<file path="config.mk">
export PLATFORM = asap7
export DESIGN_NAME = popcount_sched
export DESIGN_NICKNAME = d
export VERILOG_FILES = /design/src/rtl/popcount_sched.sv
export SDC_FILE = /design/constraint.sdc
export NUM_CORES = 1
export LEC_CHECK = 0
export BUFFER_PORTS_ARGS = -buffer_cell BUFx2_ASAP7_75t_R
export CELL_PAD_IN_SITES_DETAIL_PLACEMENT = 0
export CELL_PAD_IN_SITES_GLOBAL_PLACEMENT = 1
export CORE_MARGIN = 2
export CORE_UTILIZATION = 42
export CORNER = TC
export DETAILED_ROUTE_END_ITERATION = 16
export PLACE_DENSITY = 0.91
export SYNTH_ARGS = -nofsm -noshare
export SYNTH_HDL_FRONTEND = slang
export SYNTH_SLANG_ARGS = --single-unit
</file>
<file path="constraint.sdc">
# times in ps, capacitances in fF
create_clock -name clk_i -period 830 [get_ports clk_i]
set_input_delay 83 -clock clk_i [delete_from_list [all_inputs] [get_ports clk_i]]
set_output_delay 83 -clock clk_i [all_outputs]
set_load 2 [all_outputs]
</file>
<file path="src/rtl/popcount_sched.sv">
// -----------------------------------------------------------------------------
// popcount_sched
//
// Round-robin scheduler in front of a single shared ones-counter. Up to N_REQ
// requesters present WIDTH-bit words. One word is accepted at a time. Its bit
// count is returned on a valid/ready result port, tagged with the index of the
// requester that supplied it.
//
// Ports
//   clk_i       rising-edge clock
//   srst_i      asynchronous, active-high reset
//   req_val_i   per-requester word valid
//   req_data_i  requester k word at [k*WIDTH +: WIDTH]
//   req_rdy_o   one-hot-or-zero grant; a word is accepted when val & rdy
//   res_val_o   result valid (held until res_rdy_i)
//   res_rdy_i   downstream ready
//   res_id_o    requester index of the result
//   res_data_o  number of '1' bits in the accepted word
// -----------------------------------------------------------------------------
module popcount_sched #(
    parameter  int WIDTH = 8,
    parameter  int N_REQ = 4,
    localparam int CW    = $clog2(WIDTH + 1),
    localparam int IW    = $clog2(N_REQ)
) (
    input  logic                   clk_i,
    input  logic                   srst_i,
    input  logic [N_REQ-1:0]       req_val_i,
    input  logic [N_REQ*WIDTH-1:0] req_data_i,
    output logic [N_REQ-1:0]       req_rdy_o,
    output logic                   res_val_o,
    input  logic                   res_rdy_i,
    output logic [IW-1:0]          res_id_o,
    output logic [CW-1:0]          res_data_o
);

    localparam logic [1:0] ST_IDLE = 2'd0;  // engine free
    localparam logic [1:0] ST_CALC = 2'd1;  // word latched, count settling
    localparam logic [1:0] ST_DONE = 2'd2;  // result held for downstream

    logic [1:0]       state_q,      state_d;
    logic [IW-1:0]    last_grant_q, last_grant_d;
    logic [WIDTH-1:0] word_q,       word_d;
    logic [IW-1:0]    id_q,         id_d;
    logic [CW-1:0]    res_data_q,   res_data_d;

    logic             grant_en;
    logic             found;
    logic             accept;
    logic [IW-1:0]    grant_idx;
    logic [IW-1:0]    cand;
    logic [CW-1:0]    ones;

    // Index offset 'off' positions after 'base', wrapping at N_REQ (N_REQ need
    // not be a power of two).
    function automatic logic [IW-1:0] rr_idx(input logic [IW-1:0] base, input int off);
        int sum;
        sum = (int'(base) + off) % N_REQ;
        return IW'(sum);
    endfunction

    // -------------------------------------------------------------------------
    // Round-robin grant. Depends only on state, res_rdy_i, req_val_i and
    // last_grant_q, never on request data. Reset forces the grant low even
    // though the state flops are already cleared, so no accept can be seen
    // while reset is held.
    // -------------------------------------------------------------------------
    always_comb begin
        // NOTE: every variable gets a default before any branch; a path that
        // leaves one unassigned would infer a latch.
        grant_en  = !srst_i && ((state_q == ST_IDLE) ||
                                ((state_q == ST_DONE) && res_rdy_i));
        found     = 1'b0;
        grant_idx = '0;
        cand      = '0;
        req_rdy_o = '0;
        // Search starts one past the last winner, so the winner drops to
        // lowest priority and nobody waits more than N_REQ grants.
        for (int i = 1; i <= N_REQ; i++) begin
            cand = rr_idx(last_grant_q, i);
            if (!found && req_val_i[cand]) begin
                found     = 1'b1;
                grant_idx = cand;
            end
        end
        accept = grant_en && found;
        if (accept) begin
            req_rdy_o[grant_idx] = 1'b1;
        end
    end

    // Ones-count of the latched word, zero-extended into CW bits.
    always_comb begin
        ones = '0;
        for (int b = 0; b < WIDTH; b++) begin
            ones = ones + CW'(word_q[b]);
        end
    end

    // -------------------------------------------------------------------------
    // Next-state logic
    // -------------------------------------------------------------------------
    always_comb begin
        state_d      = state_q;
        last_grant_d = last_grant_q;
        word_d       = word_q;
        id_d         = id_q;
        res_data_d   = res_data_q;

        // Priority pointer moves only on a real accept. A withdrawn request
        // therefore leaves the rotation untouched.
        if (accept) begin
            word_d       = req_data_i[grant_idx*WIDTH +: WIDTH];
            id_d         = grant_idx;
            last_grant_d = grant_idx;
        end

        case (state_q)
            ST_IDLE: begin
                if (accept) state_d = ST_CALC;
            end
            ST_CALC: begin
                res_data_d = ones;
                state_d    = ST_DONE;
            end
            ST_DONE: begin
                // Accepting during the transfer cycle goes straight back to
                // CALC, so there is no IDLE bubble.
                if (res_rdy_i) state_d = accept ? ST_CALC : ST_IDLE;
            end
            default: state_d = ST_IDLE;
        endcase
    end

    // -------------------------------------------------------------------------
    // State registers
    // -------------------------------------------------------------------------
    always_ff @(posedge clk_i or posedge srst_i) begin
        if (srst_i) begin
            state_q      <= ST_IDLE;
            last_grant_q <= IW'(N_REQ - 1);  // requester 0 wins first
            word_q       <= '0;
            id_q         <= '0;
            res_data_q   <= '0;
        end else begin
            // NOTE: non-blocking assignments keep every flop sampling
            // pre-edge values, independent of statement order.
            state_q      <= state_d;
            last_grant_q <= last_grant_d;
            word_q       <= word_d;
            id_q         <= id_d;
            res_data_q   <= res_data_d;
        end
    end

    assign res_val_o  = (state_q == ST_DONE);
    assign res_id_o   = id_q;
    assign res_data_o = res_data_q;

endmodule

</file>
==> flow_summary.json, run 1 <==
{
  "yosysTopAreaCellShare_pct": 35.8,
  "dieHeight_um": 10.7,
  "ant_nets": 0,
  "synthesis.area_um2": 19.1,
  "pwr-share-comb_pct": 65.8,
  "htree_levels": 1,
  "postCtsSetupBuffers": 0,
  "finalHoldWorstSlack_ps": 58.0,
  "rsz0062_at_grt": "false",
  "yosysWarnings": 1,
  "drtPass1Iterations": 4,
  "min_period_ps": 454,
  "finalWeightedCongestion": 0.510,
  "ys_ff_latch": 18,
  "root_buffer": "BUFx2",
  "num_antenna_cells": 0,
  "finalClockSkew_ps": 3.32,
  "p_leak_nw": 15.0,
  "synth_cell_types": 27,
  "gr-total-overflow": 0,
  "outcome": "complete, no violations",
  "worstSetupStartpointType": "input pin",
  "p_clk_share_pct": 7.8,
  "vias_per_cell": 5.74,
  "relSlewSlack_pct": 49.4,
  "ios": 50,
  "port_buffers": 49,
  "finalInstanceArea_um2": 24.2,
  "p_sw_uw": 81.3,
  "yosys-top-cells-area": "DFFASRHQNx1, AO221x1, AND2x2, INVx1, OA211x2",
  "hold_path_depth": 3,
  "tns_ps": 0,
  "pwr_density_cell_nw_per_um2": 8050,
  "p_seq_share_pct": 26.4,
  "wl_per_cell_um": 1.63,
  "avgSynthCellArea_um2": 0.134,
  "setup_viol": 0,
  "grt_pass1_wl_um": 671,
  "worst_slew_pin_slew_ps": 162,
  "fp.dieW_um": 10.7,
  "clk_pin_slew_ps": 29,
  "first_global_vias": 1413,
  "crit_fanout": 19,
  "worstSetupPathType": "in2out",
  "fin_crit_sh_pct": 54.8,
  "maxSlewViolCount": 0,
  "maxCapViolations": 0,
  "final_layout_size_suffix_gt1_share_pct": 44.3,
  "ir_worst_vdd_v": 0.00204,
  "holdCritPathClass": "in2reg",
  "fin_nets": 247,
  "cts_tree": "built",
  "dieArea_um2": 115,
  "fin_util_pct": 56.3,
  "drt_wl_total_um": 409,
  "grt_max_degree": 22,
  "drc": 0,
  "cts_resized": 0,
  "seq_area_frac_synth_pct": 35.8,
  "power_uw": 195,
  "fmax_mhz": 2200,
  "cp.required_ps": 747,
  "arrival_ps": 371,
  "r2r.worst_path.cells": 10,
  "synth_ff_type": "DFFASRHQNx1",
  "clk_latency_ps": 44,
  "initial_core_util_pct": 44.3,
  "p_sw_share_pct": 41.7,
  "synth.largest_area_cell": "DFFASRHQNx1",
  "clockBufferDepth": 2,
  "dpl.hpwl_um": 360,
  "final-hold-violation-count": 0,
  "end_kind": "primary output",
  "area_delta_synth_final_pct": 27.0,
  "vias": 1441,
  "hold_buffers": 0,
  "synthArstFlopShare_pct": 100,
  "cts.sinks": 18,
  "numCtsBuffers": 3,
  "fp-row-count": 24,
  "grt_usage_pct": 4.46,
  "p_int_uw": 114,
  "dpl_cell_area_um2": 23.8,
  "coreArea_um2": 43.0,
  "reg2reg_setup_slack_ps": 408,
  "drt_first_iter_violations": 90,
  "synth_cells": 142
}
==> critical path: stages <==
cell,delay [ps]
BUFx2,15
INVx1,70
AND4x1,108
NAND2x1,45
NOR2x1,19
BUFx2,25
==> cell usage after synthesis, types with 3 or more instances <==
master	n
BUFx6f	4
OAI21x1	3
OA21x2	3
AND2x2	17
DFFASRHQNx1	18
AO221x1	17
NOR2x1	8
OA211x2	9
OR2x2	4
INVx1	26
FAx1	4
AO21x1	5
BUFx2	4
NAND2x1	4
==> cell families after synthesis <==
family	after synthesis	share of synthesized area (%)
xor+xnor	2	1.68
fa+ha+maj	4	4.28
compound gates	40	27.0
other cells	1	0.229
simple gates	42	20.0
flops	18	35.8
buf+inv	35	11.0
==> power by group through the flow <==
stage	Combinational, mW	Sequential [mW]	Clock [mW]
finish	0.128	0.0515	0.0152
global placement	0.127	0.0522	0
global route	0.135	0.0525	0.0160
detailed placement	0.129	0.0524	0
floorplan	0.119	0.0503	0
CTS	0.130	0.0516	0.0156
==> flip-flops by register name (all words and copies together) (netlist names) <==
signal	flops
word_q	8
state_q	2
res_data_o	4
res_id_o	2
last_grant_q	2
==> placed cells by master, fill, tap and decap left out, drive strengths merged, types with 2 or more instances in the layout <==
master and count:
BUF 53, INV 26, DFFASRHQN 18, TIEHI 18, AND2 17, AO221 17, OA211 9, NOR2 8
AO21 5, NAND2 5, OR2 4, FA 4, OAI21 3, OA21 3, AND4 2, AOI221 2
AND3 2, OR3 2
==> stage by stage <==
stage / cells / setup WS, ps
finish: 251 / 376
global route: 251 / 358
CTS: 251 / 373
detailed placement: 247 / 374
global placement: 247 / 383
floorplan: 159 / 430
==> cell type report <==
cell class              count  area (µm²)
multi-input cells          88        10.1
well taps                  48        1.40
flip-flops and latches     18        6.82
repair buffers             49        3.57
tie cells                  18       0.787
fillers                   249        18.8
clock buffers               4       0.394
inverters                  26        1.14
==> worst paths after layout <==
path	endpoint	start
setup / recovery	req_rdy_o[0]	srst_i
hold / removal	state_q[1]$_DFFE_PP0P_	res_rdy_i
setup reg to reg	res_data_o[2]$_DFFE_PP0P_	word_q[1]$_DFFE_PP0P_
hold reg to reg	res_id_o[1]$_DFFE_PP0P_	res_id_o[1]$_DFFE_PP0P_
max in group asynchronous	last_grant_q[0]$_DFFE_PP1P_	srst_i
min in group asynchronous	res_data_o[0]$_DFFE_PP0P_	srst_i
==> metal layers <==
metal / track usage (%) / up-vias / routed length, µm
M3: 7.91 / 95 / 169
M7: 0 / - / 0
M6: 0 / 0 / 0
M2: 9.49 / 735 / 153
M1: - / 585 / -
M5: 2.01 / 0 / 26
M4: 2.60 / 26 / 59
(Power assumes the default switching activity.)
==> run 2, diff against run 1 <==
Settings changed: CORE_UTILIZATION 42 to 39, PLACE_DENSITY 0.91 to 0.85.
Clock period 830 ps to 440 ps, I/O delays scaled along.
==> run 2 against run 1 <==
Compared with the run above: via count grew 3.5%; utilization shrank 3.3 points; hold slack lost 41 ps; sequential power grew 88%; critical path depth grew 4; global-route usage shrank 0.15 points; critical path type is now reg2reg; highest routed layer unchanged.
==> flow_summary.json, run 2 (synthesis results as in run 1) <==
{
  "maxSlewViolCount": 0,
  "dieHeight_um": 11.0,
  "setup_viol": 0,
  "area_delta_synth_final_pct": 29.6,
  "fin_util_pct": 53.0,
  "vias": 1491,
  "fmax_mhz": 2340,
  "root_buffer": "BUFx2",
  "fp-row-count": 25,
  "r2r.worst_path.cells": 10,
  "first_global_vias": 1420,
  "drc": 0,
  "final_layout_size_suffix_gt1_share_pct": 45.7,
  "largest_reg_flops": 8,
  "dpl_cell_area_um2": 24.1,
  "crit_fanout": 2,
  "num_antenna_cells": 0,
  "end_kind": "register",
  "p_clk_share_pct": 7.5,
  "cp.required_ps": 473,
  "p_leak_nw": 15.5,
  "grt_max_degree": 22,
  "p_seq_share_pct": 24.6,
  "dpl.hpwl_um": 372,
  "cts_tree": "built",
  "htree_levels": 1,
  "cpPeakStageDelay_ps": 79,
  "dp_cells": 251,
  "wl_per_cell_um": 1.67,
  "ant_nets": 0,
  "p_sw_uw": 161,
  "vias_per_cell": 5.78,
  "worstSetupStartpointType": "register",
  "postCtsSetupBuffers": 0,
  "finalWeightedCongestion": 0.519,
  "drt_wl_total_um": 430,
  "clockBufferDepth": 2,
  "p_int_uw": 233,
  "drt_first_iter_violations": 45,
  "initial_core_util_pct": 40.9,
  "ir_worst_vdd_v": 0.00414,
  "drtPass1Iterations": 4,
  "clk_pin_slew_ps": 31,
  "fin_cells": 258,
  "arrival_ps": 460,
  "numCtsBuffers": 3,
  "dieArea_um2": 121,
  "fin_crit_sh_pct": 97.1,
  "slowest_stage": "FAx1",
  "pwr_density_cell_nw_per_um2": 15900,
  "min_period_ps": 427,
  "grt_pass1_wl_um": 693,
  "ios": 50,
  "hold_path_depth": 3,
  "worstSetupPathType": "reg2reg",
  "gr-total-overflow": 0,
  "final_cell_mix": "BUFx2, INVx1, DFFASRHQNx1, TIEHIx1",
  "wl_m2_um": 162,
  "grt_usage_pct": 4.31,
  "crit_path_frequent_cell": "FAx1",
  "wl_m4_um": 52,
  "fill_cells": 261,
  "final-hold-violation-count": 0,
  "path_cells": "FAx1 -> FAx1 -> INVx1 -> FAx1 -> INVx1 -> FAx1 -> INVx1 -> AO21x1 -> AND4x1 -> AO21x1",
  "outcome": "complete, no violations",
  "coreArea_um2": 46.7,
  "m3_length_um": 190,
  "relSlewSlack_pct": 56.5,
  "place_ws_ps": 14.5,
  "maxCapViolations": 0,
  "worst_slew_pin_slew_ps": 139,
  "top_register": "word_q",
  "layout_commonest_cell": "BUFx2",
  "fp.dieW_um": 11.0,
  "clk_latency_ps": 45,
  "p_sw_share_pct": 40.9,
  "cts_resized": 0,
  "pwr-share-comb_pct": 67.9,
  "final.setup.worst_slack_ps": 12.7,
  "fin_nets": 252,
  "hold_buffers": 0,
  "cts.sinks": 18,
  "port_buffers": 49,
  "finalInstanceArea_um2": 24.7,
  "holdCritPathClass": "in2reg",
  "finalClockSkew_ps": 3.94
}
[run 2: changes by cell type in the layout (fill, tap and decap cells not counted), sizes merged]
cell,change
BUF,+5
[run 2: power by group through the flow]
stage                     Combinational (mW)  Clock [mW]  Sequential (mW)
after floorplan                        0.224           0           0.0948
after global placement                 0.252           0           0.0982
after detailed placement               0.259           0           0.0987
after CTS                              0.259      0.0297           0.0971
after global routing                   0.282      0.0313           0.0984
final                                  0.268      0.0295           0.0968
[run 2: worst paths after layout]
check	start	endpoint	slack [ps]
worst min register to register	res_id_o[1]$_DFFE_PP0P_	res_id_o[1]$_DFFE_PP0P_	56
max in group asynchronous	srst_i	last_grant_q[1]$_DFFE_PP1P_	377
worst min-delay path	res_rdy_i	state_q[1]$_DFFE_PP0P_	17
worst max register to register	word_q[0]$_DFFE_PP0P_	res_data_o[2]$_DFFE_PP0P_	13
worst max-delay path	word_q[0]$_DFFE_PP0P_	res_data_o[2]$_DFFE_PP0P_	13
min in group asynchronous	srst_i	res_data_o[2]$_DFFE_PP0P_	21
[run 2: critical path: cells and delay by family, from the launching register on]
kind | cells | cell delay, ps
compound gates | 2 | 37
simple gates | 1 | 30
fa+ha+maj | 4 | 211
buf+inv | 3 | 60
flops | 1 | 75
[run 2: layout make-up]
type	instances	area, µm²	area share (%)
Multi-Input combinational cell	88	10.1	40.9
Inverter	26	1.14	4.60
Clock buffer	4	0.394	1.59
Timing Repair Buffer	54	4.01	16.2
Sequential cell	18	6.82	27.6
Tie cell	18	0.787	3.19
Tap cell	50	1.46	5.90
[run 2: per-stage QoR]
stage               setup TNS [ps]  hold WS, ps  total power [mW]
finish                           0         17.3             0.394
global route                 -6.18         15.0             0.412
CTS                              0         16.6             0.386
detailed placement               0         57.6             0.358
global placement                 0         57.0             0.351
floorplan                        0         53.2             0.318
[run 2: metal layers]
metal | vias up | part of all wire, % | global-route usage (%)
M1 | 596 | - | -
M2 | 775 | 38 | 8.87
M3 | 99 | 44 | 7.94
M4 | 21 | 12 | 2.30
M5 | 0 | 5.8 | 2.06
M6 | 0 | 0 | 0
M7 | - | 0 | 0
==> run 3, diff against run 2 <==
Settings changed: ABC_AREA set to 1, BUFFER_PORTS_ARGS -buffer_cell BUFx2_ASAP7_75t_R to -buffer_cell BUFx4_ASAP7_75t_R, CORE_UTILIZATION 39 to 41, PLACE_DENSITY 0.85 to 0.87.
==> run 3 against run 2 <==
Compared with the run above: the run now ends with setup timing unresolved; sequential cell count unchanged; via count grew 25%; first-iteration DRC count is 40% lower; register-to-register slack worse by 22 ps; final cell count up 30%; non-clock buffer count increased by 15; setup slack lost 22 ps; cell area up 35%; wire length rose by 16%; maximum frequency is 4.9% lower; critical path type unchanged; highest routed layer unchanged.
==> flow_summary.json, run 3 <==
{
  "maxCapViolations": 0,
  "vias_per_cell": 5.53,
  "yosys-top-cells-area": "DFFASRHQNx1, AOI21x1, OAI21x1, NAND2x1, NOR2x1",
  "dieArea_um2": 136,
  "drc": 0,
  "drtPass1Iterations": 3,
  "critPathBufInv": 3,
  "setup_viol": 2,
  "outcome": "finished, violations left",
  "slowest_stage": "FAx1",
  "grt_usage_pct": 4.52,
  "seq_area_frac_synth_pct": 28.3,
  "crit_fanout": 2,
  "final_layout_size_suffix_gt1_share_pct": 34.8,
  "fp-row-count": 27,
  "relSlewSlack_pct": 50.9,
  "finalClockSkew_ps": 4.36,
  "drt_first_iter_violations": 27,
  "multi_input_area_um2": 15.5,
  "holdCritPathClass": "in2reg",
  "end_kind": "register",
  "grt_max_degree": 19,
  "ys_ff_latch": 18,
  "cts.sinks": 18,
  "rsz0062_at_grt": "true",
  "fill_cells": 319,
  "maxSlewViolCount": 0,
  "root_buffer": "BUFx2",
  "grt_pass1_wl_um": 827,
  "dpl.hpwl_um": 429,
  "clk_latency_ps": 46,
  "fin_nets": 326,
  "crit_path_frequent_cell": "FAx1",
  "initial_core_util_pct": 43.4,
  "fp.dieW_um": 11.7,
  "wl_per_cell_um": 1.49,
  "synthesis.area_um2": 24.1,
  "coreArea_um2": 55.5,
  "fin_util_pct": 60.0,
  "ys_top_cells_by_count": "INVx1, AOI21x1, NAND2x1",
  "largest_reg_flops": 8,
  "ios": 50,
  "dieHeight_um": 11.7,
  "area_delta_synth_final_pct": 38.1,
  "dpl_cell_area_um2": 31.5,
  "num_antenna_cells": 0,
  "avgSynthCellArea_um2": 0.122,
  "clockBufferDepth": 2,
  "vias": 1858,
  "cpPeakStageDelay_ps": 75,
  "cts_tree": "built",
  "final_cell_mix": "BUFx4, INVx1, AOI21x1",
  "final-hold-violation-count": 0,
  "synth_cell_types": 22,
  "numCtsBuffers": 3,
  "fmax_mhz": 2230,
  "worst_slew_pin_slew_ps": 157,
  "critPathTopFamily": "adder cells",
  "synth_cells": 198,
  "fin_cells": 336,
  "port_buffers": 49,
  "htree_levels": 1,
  "final.setup.worst_slack_ps": -9.13,
  "gr-total-overflow": 0,
  "first_global_vias": 1806,
  "synthArstFlopShare_pct": 100,
  "synth.largest_area_cell": "DFFASRHQNx1",
  "layout_commonest_cell": "BUFx4",
  "dp_cells": 320,
  "violations": "setup timing",
  "finalWeightedCongestion": 0.515,
  "path_cells": "FAx1 -> FAx1 -> INVx1 -> FAx1 -> INVx1 -> FAx1 -> OR3x1 -> INVx1 -> AND3x1 -> OR3x1 -> OA21x2",
  "fin_crit_sh_pct": 102,
  "finalHoldWorstSlack_ps": 22.6,
  "synth.most_common_cell": "INVx1",
  "ant_nets": 0,
  "regArea_um2": 6.82,
  "cp.required_ps": 469,
  "arrival_ps": 478,
  "drt_wl_total_um": 499,
  "yosysWarnings": 1,
  "worstSetupPathType": "reg2reg",
  "min_period_ps": 449,
  "yosysTopAreaCellShare_pct": 28.3,
  "finalInstanceArea_um2": 33.3,
  "synth_ff_type": "DFFASRHQNx1",
  "worstSetupStartpointType": "register",
  "top_register": "word_q",
  "clk_pin_slew_ps": 32
}
## run 3: cell count changes in the layout (fill, tap and decap cells not counted), moves of 4 or more
cell	delta
NAND2x1	+23
BUFx2	-49
BUFx3	+13
OR2x2	-4
AOI21x1	+27
NOR2x1	+13
OA211x2	-9
OAI21x1	+20
BUFx4	+49
AO221x1	-17
AND2x2	-7
## run 3: cell families after synthesis
| kind of cell | after synthesis | synth area share [%] |
|---|---|---|
| xor+xnor | 2 | 1.33 |
| buf+inv | 36 | 7.92 |
| other cells | 1 | 0.181 |
| flops | 18 | 28.3 |
| fa+ha+maj | 4 | 3.39 |
| compound gates | 62 | 29.2 |
| simple gates | 75 | 29.7 |
## run 3: worst register-to-register path, stage delays in order, from the launching register on
cell and delay (ps):
DFFASRHQNx1 73, FAx1 75, FAx1 51, INVx1 19
FAx1 19, INVx1 18, FAx1 55, OR3x1 40
INVx1 14, AND3x1 25, OR3x1 19, OA21x2 23
## run 3: final cells by class
| cell class | count | area share [%] |
|---|---|---|
| sequential | 18 | 20.5 |
| inverter | 30 | 4.03 |
| timing repair buffer | 69 | 20.6 |
| clock buffer | 4 | 1.18 |
| tie | 18 | 2.37 |
| multi-input combinational | 143 | 46.6 |
| tap | 54 | 4.73 |
## run 3: repair_timing
item                       CTS  global route
gates resized for setup      1             3
setup buffers                7             8
pin swaps                    1             6
setup endpoints to repair    6             6
gates cloned                 0             0
hold buffers                 0             0
## run 3: routing by layer
metal  global-route usage [%]  share of wire [%]  routed length [µm]
M7                          0                  0                   0
M6                          0                  0                   0
M5                       2.44                7.0                  35
M4                       2.61                 13                  63
M3                       7.71                 41                 206
M2                       9.59                 39                 194
## run 3: path summary, 6_finish.rpt
path,start,end,slack [ps],cells after the start
min in group asynchronous,srst_i,res_data_o[1]$_DFFE_PP0P_,40,2
worst min register to register,res_data_o[2]$_DFFE_PP0P_,res_data_o[2]$_DFFE_PP0P_,56,1
max in group asynchronous,srst_i,last_grant_q[0]$_DFFE_PP1P_,330,2
worst min-delay path,req_data_i[2],word_q[2]$_DFFE_PP0P_,23,3
worst max register to register,word_q[1]$_DFFE_PP0P_,res_data_o[3]$_DFFE_PP0P_,-9,11
worst max-delay path,word_q[1]$_DFFE_PP0P_,res_data_o[3]$_DFFE_PP0P_,-9,11
## run 3: through the flow
step           TNS (ps)  worst slack [ps]
3_3_place_gp     -0.524            -0.524
5_1_grt           -45.1             -23.6
2_1_floorplan         0              11.1
6_report          -15.8             -9.13
4_1_cts           -16.9             -9.58
3_5_place_dp      -21.9             -14.1
Power of run 3 is not shown: default switching activity piles up to over one toggle a cycle in this logic, so the estimate is an artifact.
